`config.mk`:
```
export PLATFORM = asap7
export DESIGN_NAME = morra_cinese
export DESIGN_NICKNAME = d
export VERILOG_FILES = /design/src/rtl/morra_cinese.sv
export SDC_FILE = /design/constraint.sdc
export NUM_CORES = 1
export LEC_CHECK = 0
export ABC_AREA = 0
export BUFFER_PORTS_ARGS = -buffer_cell BUFx2_ASAP7_75t_R
export CELL_PAD_IN_SITES_DETAIL_PLACEMENT = 1
export CELL_PAD_IN_SITES_GLOBAL_PLACEMENT = 2
export CORE_ASPECT_RATIO = 1.4
export CORE_MARGIN = 1
export CORE_UTILIZATION = 46
export CORNER = TC
export DETAILED_ROUTE_END_ITERATION = 6
export GPL_TIMING_DRIVEN = 0
export PLACE_DENSITY = 0.87
export SYNTH_ARGS = -nofsm -noshare
export SYNTH_HDL_FRONTEND = slang
export SYNTH_SLANG_ARGS = --single-unit
export TNS_END_PERCENT = 50
```
`constraint.sdc`:
```
# times in ps, capacitances in fF
create_clock -name clk -period 880 [get_ports clk]
set_input_delay 132 -clock clk [delete_from_list [all_inputs] [get_ports clk]]
set_output_delay 132 -clock clk [all_outputs]
set_load 2 [all_outputs]
```
`src/rtl/morra_cinese.sv`:
```
// Rock-paper-scissors match referee: judges one round per cycle, keeps score and
// declares the match result once a player leads by two or the programmed length runs out.
module morra_cinese (
  input  logic       clk,
  input  logic       rst_n,
  input  logic       start,
  input  logic [1:0] g1,
  input  logic [1:0] g2,
  output logic [1:0] manche,
  output logic [1:0] partita
);

  typedef enum logic [1:0] {StIdle, StPlay, StOver} state_e;

  localparam logic [1:0] MoveNone     = 2'b00;
  localparam logic [1:0] MoveRock     = 2'b01;
  localparam logic [1:0] MovePaper    = 2'b10;
  localparam logic [1:0] MoveScissors = 2'b11;

  localparam logic [1:0] ResNone = 2'b00;
  localparam logic [1:0] ResP1   = 2'b01;
  localparam logic [1:0] ResP2   = 2'b10;
  localparam logic [1:0] ResTie  = 2'b11;

  state_e     state_q, state_d;
  logic [4:0] max_q, max_d;
  logic [4:0] played_q, played_d;
  logic [4:0] w1_q, w1_d;
  logic [4:0] w2_q, w2_d;
  // {winner, winning move} of the last decisive round; all zero means no restriction
  logic [3:0] last_q, last_d;
  logic [1:0] manche_q, manche_d;
  logic [1:0] partita_q, partita_d;

  logic       p1_beats_p2;
  logic       repeat_move;
  logic       round_valid;
  logic [4:0] diff;

  assign p1_beats_p2 = (g1 == MoveRock     && g2 == MoveScissors) ||
                       (g1 == MoveScissors && g2 == MovePaper)    ||
                       (g1 == MovePaper    && g2 == MoveRock);

  assign repeat_move = (last_q[3:2] == ResP1 && g1 == last_q[1:0]) ||
                       (last_q[3:2] == ResP2 && g2 == last_q[1:0]);

  assign round_valid = (g1 != MoveNone) && (g2 != MoveNone) && !repeat_move;

  assign diff = (w1_d > w2_d) ? (w1_d - w2_d) : (w2_d - w1_d);

  always_comb begin
    state_d   = state_q;
    max_d     = max_q;
    played_d  = played_q;
    w1_d      = w1_q;
    w2_d      = w2_q;
    last_d    = last_q;
    manche_d  = ResNone;
    partita_d = partita_q;

    if (start) begin
      max_d     = {1'b0, g1, g2} + 5'd4;
      played_d  = '0;
      w1_d      = '0;
      w2_d      = '0;
      last_d    = '0;
      partita_d = ResNone;
      state_d   = StPlay;
    end else if (state_q == StPlay && round_valid) begin
      played_d = played_q + 5'd1;
      if (g1 == g2) begin
        manche_d = ResTie;
        last_d   = '0;
      end else if (p1_beats_p2) begin
        manche_d = ResP1;
        w1_d     = w1_q + 5'd1;
        last_d   = {ResP1, g1};
      end else begin
        manche_d = ResP2;
        w2_d     = w2_q + 5'd1;
        last_d   = {ResP2, g2};
      end

      // End conditions use the counts including this round
      if (played_d >= 5'd4 && diff >= 5'd2) begin
        partita_d = (w1_d > w2_d) ? ResP1 : ResP2;
        state_d   = StOver;
      end else if (played_d == max_q) begin
        if (w1_d > w2_d)      partita_d = ResP1;
        else if (w2_d > w1_d) partita_d = ResP2;
        else                  partita_d = ResTie;
        state_d = StOver;
      end
    end
  end

  always_ff @(posedge clk or negedge rst_n) begin
    if (!rst_n) begin
      state_q   <= StIdle;
      max_q     <= '0;
      played_q  <= '0;
      w1_q      <= '0;
      w2_q      <= '0;
      last_q    <= '0;
      manche_q  <= ResNone;
      partita_q <= ResNone;
    end else begin
      state_q   <= state_d;
      max_q     <= max_d;
      played_q  <= played_d;
      w1_q      <= w1_d;
      w2_q      <= w2_d;
      last_q    <= last_d;
      manche_q  <= manche_d;
      partita_q <= partita_d;
    end
  end

  assign manche  = manche_q;
  assign partita = partita_q;

endmodule

```
======== Word level (Yosys, flattened, before mapping) ========
Cells that the tools add are included.
word-level totals
  register bits ........................... 30
  bits in latches ......................... 0
  RAM bits ................................ 0
  bits in read-only memories .............. 0
  input port bits ......................... 7
  output and inout bits ................... 4
  logic and storage cells ................. 84
  memories ................................ 0
cells by class
  $add $sub $neg .......................... 6
  multipliers ............................. 0
  divide/modulo/power cells ............... 0
  magnitude comparators ................... 5
  equal/unequal tests ..................... 13
  shifts and indexed selects .............. 0
  muxes and demuxes ....................... 34
  bitwise gates (word level) .............. 0
  reductions and logical operators ........ 18
operator list
  kind                                                                   count
  5-bit two-way mux                                                      15
  2-bit two-way mux                                                      14
  4-bit two-way mux                                                      4
  5-bit by 1-bit adder with 5-bit output, second input constant          3
  5-bit > comparator                                                     3
  2-bit equality test, second input constant                             5
  5-bit subtractor                                                       2
  1-bit logical AND                                                      9
  2-bit by 1-bit equality test with 1-bit output, second input constant  4
  2-bit equality test                                                    3
  2-bit nonzero test                                                     3
  4-bit by 3-bit adder with 5-bit output, second input constant          1
  5-bit equality test                                                    1
  5-bit by 2-bit >= comparator with 1-bit output, second input constant  1
  5-bit by 3-bit >= comparator with 1-bit output, second input constant  1
  1-bit logical OR                                                       3
  3-bit nonzero test                                                     1
  2-bit AND reduction                                                    1
  1-bit logical NOT                                                      1
  1-bit two-way mux                                                      1

======== Logic depth before layout (Yosys ltp) ========
Gate-level depths: netlist of run 1.
  depth in word-level cells ............... 17
  gate-level depth with buffers ........... 19
  mapped depth without buffers ............ 16

======== Worst setup path after synthesis of run 1 ========
Ideal clock, no wire load.
  path type ............................... input -> register
  start ................................... input g1[0]
  end ..................................... register partita_q[0], in the netlist partita[0]
  setup time .............................. 27.2 ps
  arrival ................................. 605.4 ps
  data required time ...................... 852.8 ps
  slack ................................... 247.4 ps
  stages on the path ...................... 19
  path buffers ............................ 3
  cells stage by stage .................... BUFx6f -> OR2x2 -> AND4x2 -> AND3x1 -> BUFx6f -> AND2x4 -> AO21x1 -> BUFx2 -> INVx1 -> FAx1 -> INVx1 -> FAx1 -> INVx1 -> AO21x1 -> AO221x1 -> OR3x1 -> AND3x2 -> AO221x1 -> OAI22x1
on the way
  word-level cells in the longest chain between the ends .. 17
  elaborated cells on any way between the ends .. 47
  those cells by class .................... 2 x add/sub; 4 x order compare; 5 x eq/ne; 20 x mux; 16 x reduce/logical
RTL lines
  item                                                                                          line    RTL
  start: declaration                                                                            7       input logic [1:0] g1,
  2-bit by 1-bit equality test with 1-bit output / 2-bit equality test (equally long branches)  40, 41
  1-bit logical AND (on tied branches)                                                          40, 41
  1-bit logical OR                                                                              40      assign p1_beats_p2 = (g1 == MoveRock && g2 == MoveScissors) ||
  1-bit logical OR                                                                              41      (g1 == MoveScissors && g2 == MovePaper) ||
  5-bit two-way mux                                                                             74      end else if (p1_beats_p2) begin
  5-bit two-way mux                                                                             71      if (g1 == g2) begin
  5-bit two-way mux                                                                             69      end else if (state_q == StPlay && round_valid) begin
  5-bit two-way mux                                                                             61      if (start) begin
  (+2 left out)                                                                                 -
  via w1_d[1]                                                                                   28      logic [4:0] w1_q, w1_d;
  5-bit subtractor / 5-bit > comparator (equally long branches)                                 49      assign diff = (w1_d > w2_d) ? (w1_d - w2_d) : (w2_d - w1_d);
  5-bit two-way mux *                                                                           49
  5-bit by 2-bit >= comparator with 1-bit output *                                              85      if (played_d >= 5'd4 && diff >= 5'd2) begin
  1-bit logical AND *                                                                           85
  2-bit two-way mux                                                                             85
  2-bit two-way mux                                                                             69
  2-bit two-way mux                                                                             61
  end signal: assignment                                                                        106     partita_q <= ResNone;
  end signal: assignment                                                                        115     partita_q <= partita_d;
  end: declaration                                                                              33      logic [1:0] partita_q, partita_d;
The timed path passes the listed nets; every way through them passes the cells marked *. The select of a mux whose other input is x is not followed.
A chain may end at the register's enable or synchronous reset.

======== Worst setup path in the final report of run 1 ========
  start ................................... input g2[0]
  end ..................................... register state_q[0]
on the way
  word-level cells in the longest chain between the ends .. 17
  elaborated cells on any way between the ends .. 41
  those cells by class .................... 2 x add/sub; 2 x order compare; 5 x eq/ne; 16 x mux; 16 x reduce/logical
RTL lines
  item                                                           line    RTL
  start: declaration                                             8       input logic [1:0] g2,
  2-bit equality test (on tied branches)                         40, 41
  1-bit logical AND (on tied branches)                           40, 41
  1-bit logical OR                                               40
  1-bit logical OR                                               41
  5-bit two-way mux                                              74
  5-bit two-way mux                                              71
  5-bit two-way mux                                              69
  5-bit two-way mux                                              61
  (+2 left out)                                                  -
  via w1_d[1]                                                    28
  5-bit subtractor / 5-bit > comparator (equally long branches)  49
  5-bit two-way mux *                                            49
  5-bit by 2-bit >= comparator with 1-bit output *               85
  1-bit logical AND *                                            85
  2-bit two-way mux                                              85
  2-bit two-way mux                                              69
  2-bit two-way mux                                              61
  end signal: assignment                                         99      state_q <= StIdle;
  end signal: assignment                                         108     state_q <= state_d;
  end: declaration                                               25      state_e state_q, state_d;
Marks and branches as above.

==> flow_summary.yaml, run 1 <==
setup_path:
  required_ps: 918
  cp_cell_sequence: "BUFx2 > BUFx6f > OR2x2 > AND4x2 > AND3x1 > BUFx6f > AND2x4 > AO21x1 > BUFx2 > INVx1 > FAx1 > INVx1 > FAx1 > INVx1 > AO21x1 > AO221x1 > OR3x1 > AND3x2 > AOI211x1 > OA21x2"
  cp_num_buf_inv: 7
  start_kind: "primary input"
  cp_max_fo: 10
  crit_type: "primary input to register"
  slowest_delay_ps: 48
  slowest_stage: "AND4x2"
  crit_family: "simple AND/OR/NAND/NOR gates"
  cp-end-kind: "register"
  worst_ep_arrival_time_ps: 675
  crit_top_cell: "INVx1"
clock_network:
  postCtsHoldBufs: 0
  cts_tree: "built"
  clock_latency_ps: 56
  path_clk_slew_ps: 20
  cts.path.max_buffers: 2
  cts_buffers: 5
  root_buffer: "BUFx4"
  clock_sinks: 30
  cts_max_level: 2
  cts_setup_buffers: 0
  cts_resized: 0
logic_synthesis:
  async_flop_share_pct: 100
  synth_cell_types: 47
  ys_seq_elements: 30
  synth.most_common_cell: "INVx1"
  ys_seq_area_share_pct: 27.7
  synth-main-ff-cell: "DFFASRHQNx1"
  synthCells: 304
  synthTopCellsByArea: "DFFASRHQNx1 (28%), XNOR2x2 (6.6%), AO21x1 (4.7%)"
  ys_warn_count: 1
  yosysTopAreaCellShare_pct: 27.7
  synth_top_cell_by_area: "DFFASRHQNx1"
  syn_area_per_cell_um2: 0.135
  synth_common_cells: "INVx1 (36), DFFASRHQNx1 (30), AO21x1 (22)"
  synthesis.area_um2: 41.1
drt:
  drt_wl_total_um: 880
  ant_nets: 0
  drc_errors: 0
  wl_m4_um: 32
  post_drt_wl_per_cell_um: 2.04
  viasPerCell: 6.52
  drt-initial-drc-count: 94
  wl_m3_um: 523
  wl_m2_um: 306
  vias: 2810
  drt_first_pass_iters: 4
sta:
  tns_ps: 0
  timing.fmax_mhz: 1570
  worst-slew-pin-transition_ps: 138
  worst_slack_ps: 243
  final-hold-violation-count: 0
  rsz0062_at_grt: "false"
  fin_hold_ws_ps: 57.4
  finalCriticalPeriod_ps: 637
  relSlewSlack_pct: 56.8
  drv_slew: 0
  period_share_pct: 72.4
  setup_viol: 0
  clock-skew-final_ps: 3.56
floorplan:
  die_w_um: 9.99
  rows: 41
  start_util_pct: 46.8
  fp.dieH_um: 13.2
  fp.coreArea_um2: 87.9
  pin_count: 11
  fp.dieArea_um2: 132
layout:
  drive_gt1_share_pct: 34.4
  diodes: 0
  nets: 360
  syn_to_final_growth_pct: 12.7
hold_path:
  hp-class: "register to register"
grt:
  grt_pass1_wl_um: 1420
  overflow: 0
  grt_max_degree: 31
  gr-usage-all-layers_pct: 8.57
  grt_pass1_vias: 2892
status:
  status: "completed"
placed_design:
  port_buffers: 9
  place_congestion: 0.545
  place_ws_ps: 184
  hpwl_um: 688
power:
  leakage_nw: 37.2
  ir_worst_vdd_mv: 0.803
  powerDensity_nw_per_um2: 2810
job:
  max-cap-violations: 0
-- final timing paths --
| path | start | endpoint | slack (ps) | cells past startpoint |
|---|---|---|---|---|
| max in group asynchronous | rst_n | last_q[2] | 752 | 1 |
| min in group asynchronous | rst_n | w1_q[4] | 96 | 1 |
| worst min register to register | partita[0] | partita[0] | 57 | 1 |
| worst min-delay path | partita[0] | partita[0] | 57 | 1 |
| worst max register to register | last_q[0] | state_q[0] | 271 | 18 |
| worst max-delay path | g2[0] | state_q[0] | 243 | 20 |
-- cell usage in the layout, fill, tap and decap left out, types with 3 or more instances in the layout --
cell	instances
AO22x1	5
NOR2x1	12
INVx1	36
BUFx6f	5
OR4x1	10
XNOR2x2	17
AO21x1	22
AO31x2	6
OR2x2	7
XOR2x2	10
AND4x1	4
OAI22x1	4
AOI21x1	3
AOI22x1	3
BUFx2	19
OR3x1	16
BUFx4	5
OA21x2	11
AOI211x1	6
MAJx2	3
TIEHIx1	30
AND2x2	11
AO221x1	3
OA31x2	3
OA211x2	5
DFFASRHQNx1	30
FAx1	4
NAND2x1	14
AND3x1	19
-- flip-flops by register name, summed over array words and instances (netlist names) --
signal / count
w2_q: 5
state_q: 2
max_q: 5
w1_q: 5
manche: 2
last_q: 4
played_q: 5
partita: 2
-- per-stage QoR --
stage          cells  instance area [um^2]  utilization, %  power [mW]
3_5_place_dp     424                  45.4            51.7      0.0965
3_3_place_gp     424                  45.4            51.7      0.0958
2_1_floorplan    333                  42.4               -      0.0864
4_1_cts          431                  46.3            52.7       0.131
5_1_grt          431                  46.3            52.7       0.135
6_report         431                  46.3            52.7       0.130
-- area by class of cell --
type                            instances  area [um^2]
Clock buffer                            7        0.919
Tie cell                               30         1.31
Timing Repair Buffer                    9        0.656
Buffer                                 17         1.84
Inverter                               39         1.84
Multi-Input combinational cell        217         26.0
Fill cell                             633         41.5
Tap cell                               82         2.39
Sequential cell                        30         11.4
-- worst reg2reg max path: stages, from the launching register on --
cell and delay (ps):
DFFASRHQNx1 74, XNOR2x2 43, OR4x1 52, AND3x1 27
BUFx6f 24, AO21x1 26, AND3x1 18, BUFx2 24
AND2x2 26, FAx1 29, INVx1 20, FAx1 24
INVx1 19, AO21x1 30, AO221x1 30, OR3x1 34
AND3x2 22, AOI211x1 37, OA21x2 32
-- per-layer routing --
layer / share of wire (%) / global-route usage [%] / up-vias
M4: 3.6 / 1.18 / 14
M5: 2.0 / 2.28 / 0
M6: 0 / 0 / 0
M2: 35 / 16.3 / 1618
M1: - / - / 1102
M3: 59 / 21.1 / 76
M7: 0 / 0 / -
-- cells by family after synthesis --
| kind of cell | count (synthesis) | synth area share [%] |
|---|---|---|
| DFF | 30 | 27.7 |
| xor gates and xnor gates | 28 | 11.0 |
| other | 1 | 0.106 |
| AOI/OAI and AO/OA | 79 | 25.3 |
| adders and majority gates | 7 | 2.94 |
| buffers and inverters | 56 | 8.94 |
| and+or+nand+nor | 103 | 24.1 |
-- where the power goes --
group	internal, mW	switching, mW	total (mW)
logic	0.0275	0.0312	0.0588
registers	0.0327	0.00413	0.0369
clock network	0.0197	0.0148	0.0345
total	0.0800	0.0501	0.130
Power figures use the tool's default switching activity.
==> run 2: changes to the inputs <==
--- a/config.mk
+++ b/config.mk
@@ -5,17 +5,17 @@
 export SDC_FILE = /design/constraint.sdc
 export NUM_CORES = 1
 export LEC_CHECK = 0
-export ABC_AREA = 0
+export ABC_AREA = 1
 export BUFFER_PORTS_ARGS = -buffer_cell BUFx2_ASAP7_75t_R
 export CELL_PAD_IN_SITES_DETAIL_PLACEMENT = 1
 export CELL_PAD_IN_SITES_GLOBAL_PLACEMENT = 2
 export CORE_ASPECT_RATIO = 1.4
 export CORE_MARGIN = 1
-export CORE_UTILIZATION = 46
+export CORE_UTILIZATION = 38
 export CORNER = TC
 export DETAILED_ROUTE_END_ITERATION = 6
 export GPL_TIMING_DRIVEN = 0
-export PLACE_DENSITY = 0.87
+export PLACE_DENSITY = 0.79
 export SYNTH_ARGS = -nofsm -noshare
 export SYNTH_HDL_FRONTEND = slang
 export SYNTH_SLANG_ARGS = --single-unit
==> constraint.sdc (replaced) <==
# times in ps, capacitances in fF
create_clock -name clk -period 550 [get_ports clk]
set_input_delay 82.5 -clock clk [delete_from_list [all_inputs] [get_ports clk]]
set_output_delay 82.5 -clock clk [all_outputs]
set_load 2 [all_outputs]
==> run 2 against run 1 <==
First-iteration DRC count fell by 45%. Clock power rose by 59%. Critical path depth fell by 2. Sequential power rose by 50%. Clock-buffer cell count rose by 1. Wire length fell by 9.1%. Global-route usage fell by 2.0 points. Critical path type is now register to register.
==> flow_summary.yaml, run 2 <==
layout:
  final_common_cell: "NOR2x1"
  final_cell_area_um2: 49.3
  syn_to_final_growth_pct: 18.1
  drive_gt1_share_pct: 30.1
  stdcell_count: 475
  layout_common_cells: "NOR2x1 (46), INVx1 (43), DFFASRHQNx1 (30), TIEHIx1 (30), OAI21x1 (29)"
  diodes: 0
  nets: 395
placed_design:
  place_ws_ps: -49.7
  dp_cells: 450
  dpl_cell_area_um2: 46.8
  port_buffers: 5
  place_congestion: 0.537
  hpwl_um: 646
setup_path:
  slowest_stage: "DFFASRHQNx1"
  start_kind: "register"
  cp-end-kind: "register"
  crit_end: "state_q[1]"
  ff2ff_setup_slack_ps: 22
  crit_path_start: "last_q[0]"
  cp_max_fo: 10
  r2r_end: "state_q[1]"
  r2r_start: "last_q[0]"
  crit_cells: 18
  cp_cell_sequence: "XOR2x1 > NAND2x1 > OAI21x1 > NOR3x2 > BUFx2 > AOI21x1 > NAND2x1 > INVx2 > FAx1 > INVx1 > FAx1 > NOR2x1 > NAND2x1 > AOI21x1 > AOI21x1 > AOI21x1 > NOR2x1 > OAI21x1"
  worst_ep_arrival_time_ps: 566
  crit_type: "register to register"
  required_ps: 588
  slowest_delay_ps: 74
  cp_num_buf_inv: 3
  crit_top_cell: "AOI21x1"
  crit_family: "simple AND/OR/NAND/NOR gates"
  worstRegToRegCells: 18
sta:
  relSlewSlack_pct: 57.3
  fin_hold_ws_ps: 45.6
  period_share_pct: 96.0
  clock-skew-final_ps: 3.31
  timing.fmax_mhz: 1890
  setup_viol: 0
  rsz0062_at_grt: "true"
  finalCriticalPeriod_ps: 528
  worst_slack_ps: 22.1
  worst-slew-pin-transition_ps: 137
  drv_slew: 0
  tns_ps: 0
  final-hold-violation-count: 0
logic_synthesis:
  synth_common_cells: "INVx1 (51), NOR2x1 (50), DFFASRHQNx1 (30), NAND2x1 (30), OAI21x1 (29)"
  synthesis.area_um2: 41.7
  syn_area_per_cell_um2: 0.128
  synthTopCellsByArea: "DFFASRHQNx1 (27%), NOR2x1 (10%), XOR2x2 (8.5%)"
  yosysTopAreaCellShare_pct: 27.2
  synth_cell_types: 37
  ys_seq_elements: 30
  ys_warn_count: 1
  synthCells: 326
  synth.most_common_cell: "INVx1"
  synth_top_cell_by_area: "DFFASRHQNx1"
  ys_seq_area_share_pct: 27.2
  async_flop_share_pct: 100
  synth-main-ff-cell: "DFFASRHQNx1"
grt:
  grt_pass1_wl_um: 1310
  grt_pass1_vias: 2715
  grt_util_m4_pct: 0.959
  m3_usage_pct: 16.2
  gr-usage-all-layers_pct: 6.61
  grt_max_degree: 31
  overflow: 0
  grt-busiest-layer: "M3"
  use_m2_pct: 12.1
power:
  powerDensity_nw_per_um2: 4440
  leakage_nw: 39.9
  ir_worst_vdd_mv: 1.02
floorplan:
  fp.dieH_um: 14.4
  rows: 45
  die_w_um: 10.9
  start_util_pct: 39.0
  fp.dieArea_um2: 156
  pin_count: 11
  fp.coreArea_um2: 107
clock_network:
  clock_latency_ps: 55
  clock_sinks: 30
  cts_max_level: 2
  cts_tree: "built"
  root_buffer: "BUFx4"
  cts_buffers: 5
  path_clk_slew_ps: 21
  cts.path.max_buffers: 2
  postCtsHoldBufs: 0
drt:
  drt-initial-drc-count: 52
  vias: 2647
  post_drt_wl_per_cell_um: 1.68
  drc_errors: 0
  viasPerCell: 5.57
  ant_nets: 0
  drt_wl_total_um: 800
  drt_first_pass_iters: 3
status:
  status: "completed"
hold_path:
  hp-class: "primary input to asynchronous set/reset pin"
job:
  max-cap-violations: 0
==> run 2: changes by cell type in the layout (fill, tap and decap cells not counted), moves of 8 or more <==
cell | previous run | this run
AND3x1 | 19 | 7
AO21x1 | 22 | 9
AOI21x1 | 3 | 18
BUFx2 | 19 | 10
BUFx3 | 0 | 18
NAND2x1 | 14 | 27
NOR2x1 | 12 | 46
OA21x2 | 11 | 3
OAI21x1 | 2 | 29
OR3x1 | 16 | 0
OR4x1 | 10 | 1
XOR2x2 | 10 | 22
==> run 2: how the worst min path moves through the flow <==
stage,to,slack (ps),cells after the start
CTS,partita[0],48,1
detailed placement,state_q[0],58,1
global placement,state_q[0],57,1
global route,max_q[0],48,2
floorplan,state_q[0],56,1
finish,partita[0],46,1
==> run 2: cell type report <==
type                       instances  area (um^2)
tie                               30         1.31
inverter                          57         2.87
timing repair buffer              23         1.94
multi-input combinational        228         27.0
sequential                        30         11.4
buffer                             9         1.22
clock buffer                       8        0.962
fill                             730         57.7
tap                               90         2.62
==> run 2: metal layers <==
layer / share of wire [%] / wire length (um)
M7: 0 / 0
M6: 0 / 0
M5: 2.6 / 21
M4: 2.4 / 19
M3: 60 / 481
M2: 35 / 277
==> run 2: through the flow <==
stage,utilization (%),power (mW)
2_1_floorplan,-,0.145
3_3_place_gp,43.8,0.158
3_5_place_dp,43.8,0.159
4_1_cts,45.3,0.217
5_1_grt,46.1,0.228
6_report,46.1,0.219
==> run 2: logic make-up (layout without fill, tap and decap cells) <==
group           after synthesis  in the layout  share of synthesized area [%]
compound gates               71             71                           19.8
xor+xnor                     37             37                           14.4
fa+ha+maj                     4              4                           1.96
buf+inv                      67             97                           9.15
flops                        30             30                           27.2
other cells                   1             30                          0.105
simple gates                116            116                           27.4
==> run 2: repair_timing <==
item / CTS / global route
setup buffers: 8 / 10
pin swaps: 4 / 24
gates resized for setup: 0 / 7
setup endpoints to repair: 4 / 4
==> run 2: worst register-to-register path: stages (launching register included) <==
cell and delay [ps]:
DFFASRHQNx1 74, XOR2x1 35, NAND2x1 19, OAI21x1 23, NOR3x2 25, BUFx2 41
AOI21x1 27, NAND2x1 23, INVx2 13, FAx1 22, INVx1 23, FAx1 56
NOR2x1 19, NAND2x1 17, AOI21x1 18, AOI21x1 16, AOI21x1 24, NOR2x1 22
OAI21x1 16
==> run 2: report_power, final <==
part           switching, mW  internal (mW)  total, mW  leakage [nW]
combinational         0.0618         0.0468      0.109          34.1
sequential           0.00484         0.0504     0.0552          4.55
clock                 0.0231         0.0318     0.0549          1.21
==> run 3: changes to the inputs <==
--- a/config.mk
+++ b/config.mk
@@ -10,12 +10,13 @@
 export CELL_PAD_IN_SITES_DETAIL_PLACEMENT = 1
 export CELL_PAD_IN_SITES_GLOBAL_PLACEMENT = 2
 export CORE_ASPECT_RATIO = 1.4
-export CORE_MARGIN = 1
-export CORE_UTILIZATION = 38
+export CORE_UTILIZATION = 39
 export CORNER = TC
+export CTS_BUF_LIST = BUFx4_ASAP7_75t_R BUFx8_ASAP7_75t_R
 export DETAILED_ROUTE_END_ITERATION = 6
 export GPL_TIMING_DRIVEN = 0
-export PLACE_DENSITY = 0.79
+export PLACE_DENSITY = 0.8
+export SKIP_LAST_GASP = 1
 export SYNTH_ARGS = -nofsm -noshare
 export SYNTH_HDL_FRONTEND = slang
 export SYNTH_SLANG_ARGS = --single-unit
==> run 3 against run 2 <==
Combinational power grew 6%. Worst setup slack got worse by 0.73 ps. Clock power down 12%. Wire length grew 0.88%. Maximum frequency shrank 0.14%. Clock-buffer cell count fell by 1. Global-route usage rose by 0.29 points. Cell area rose by 2.1%. Core utilization increased by 1.6 points. Non-clock buffer count increased by 10. Die area decreased by 2.1%. Sequential share of layout area is 0.48 points lower. Critical path type unchanged. Largest cell class unchanged. Largest power group unchanged.
==> flow_summary.yaml, run 3 (synthesis gave the netlist of run 2 again) <==
status:
  status: "completed"
floorplan:
  fp.coreArea_um2: 106
  rows: 45
  pin_count: 11
  die_w_um: 10.7
  fp.dieArea_um2: 153
  start_util_pct: 39.5
  fp.dieH_um: 14.2
grt:
  overflow: 0
  grt_pass1_wl_um: 1300
  grt_max_degree: 31
  grt_pass1_vias: 2719
  gr-usage-all-layers_pct: 6.90
setup_path:
  ff2ff_setup_slack_ps: 21
  cp-end-kind: "register"
  crit_type: "register to register"
  r2r_start: "last_q[1]"
  r2r_end: "state_q[1]"
  required_ps: 587
  slowest_delay_ps: 75
  worstRegToRegCells: 22
  cp_num_buf_inv: 6
  cp_cell_sequence: "XOR2x1 > NAND2x1 > OAI21x1 > BUFx6f > BUFx4f > INVx3 > NAND2x2 > NOR2x1 > OAI21x1 > OAI21x1 > INVx2 > FAx1 > INVx1 > FAx1 > OR2x2 > NOR2x2 > INVx2 > NOR2x1 > NAND2x1 > AOI21x1 > NOR2x1 > OAI21x1"
  start_kind: "register"
  crit_family: "simple AND/OR/NAND/NOR gates"
  worst_ep_arrival_time_ps: 565
  slowest_stage: "DFFASRHQNx1"
  crit_top_cell: "OAI21x1"
  cp_max_fo: 3
drt:
  drt-initial-drc-count: 39
  drc_errors: 0
  drt_first_pass_iters: 2
  post_drt_wl_per_cell_um: 1.66
  ant_nets: 0
  drt_wl_total_um: 807
  viasPerCell: 5.69
  vias: 2762
layout:
  final_cell_area_um2: 50.3
  diodes: 0
  fill_cells: 754
  nets: 405
  syn_to_final_growth_pct: 20.6
  stdcell_count: 485
  layout_common_cells: "INVx1 (44), NOR2x1 (44), DFFASRHQNx1 (30), TIEHIx1 (30), OAI21x1 (29)"
  drive_gt1_share_pct: 32.2
clock_network:
  cts_max_level: 2
  clock_sinks: 30
  clock_latency_ps: 54
  cts_buffers: 5
  root_buffer: "BUFx4"
  path_clk_slew_ps: 20
  postCtsHoldBufs: 0
  cts.path.max_buffers: 2
  cts_tree: "built"
sta:
  tns_ps: 0
  final-hold-violation-count: 0
  timing.fmax_mhz: 1890
  finalCriticalPeriod_ps: 529
  worst-slew-pin-transition_ps: 137
  period_share_pct: 96.1
  setup_viol: 0
  drv_slew: 0
  clock-skew-final_ps: 3.14
  relSlewSlack_pct: 57.1
  rsz0062_at_grt: "true"
placed_design:
  hpwl_um: 644
  dpl_cell_area_um2: 46.8
  port_buffers: 5
  place_congestion: 0.540
  dp_cells: 450
job:
  max-cap-violations: 0
hold_path:
  hp-class: "primary input to asynchronous set/reset pin"
power:
  leakage_nw: 41.5
  ir_worst_vdd_mv: 1.16
  powerDensity_nw_per_um2: 4370
-- run 3: layer usage --
layer	routed length, um	up-vias	global-route usage (%)
M4	18	11	1.19
M2	282	1597	13.3
M3	486	47	16.4
M1	-	1107	-
M6	0	0	0
M5	19	0	2.10
M7	0	-	0
-- run 3: power by group --
part	switching, mW	internal, mW	leakage [nW]
sequential	0.00491	0.0504	4.55
clock	0.0224	0.0261	1.01
combinational	0.0640	0.0520	36.0
-- run 3: worst max-delay path by stage --
stage / start / cells past startpoint / slack [ps] / to
6_report: last_q[1] / 22 / 21 / state_q[1]
5_1_grt: last_q[1] / 19 / -4 / state_q[1]
4_1_cts: last_q[1] / 21 / 1 / state_q[0]
3_5_place_dp: g1[0] / 20 / -51 / state_q[0]
3_3_place_gp: g1[0] / 20 / -44 / state_q[0]
2_1_floorplan: g1[1] / 22 / -4 / state_q[0]
-- run 3: area by class of cell --
| class | instances | area (um^2) | share of cell area, % |
|---|---|---|---|
| multi-input cells | 228 | 27.1 | 53.8 |
| clock buffers | 7 | 0.787 | 1.56 |
| inverters | 57 | 2.87 | 5.71 |
| tie cells | 30 | 1.31 | 2.61 |
| clock inverters | 1 | 0.0583 | 0.116 |
| well taps | 90 | 2.62 | 5.21 |
| plain buffers | 9 | 1.27 | 2.52 |
| repair buffers | 33 | 2.95 | 5.85 |
| flip-flops and latches | 30 | 11.4 | 22.6 |
-- run 3: timing repair --
action	in CTS	in global routing
pin swaps	4	22
cloned	0	1
resized for setup	0	12
setup buffers	5	22
endpoints found under the setup margin	4	4
-- run 3: through the flow --
step	total power, mW	utilization (%)	worst slack, ps	hold slack (ps)
final	0.220	47.6	21.3	46.0
after global routing	0.229	47.6	-4.34	47.4
after CTS	0.210	45.5	1.15	48.5
after detailed placement	0.159	44.3	-50.9	57.6
after global placement	0.158	44.3	-44.1	57.2
after floorplan	0.145	-	-3.61	55.6
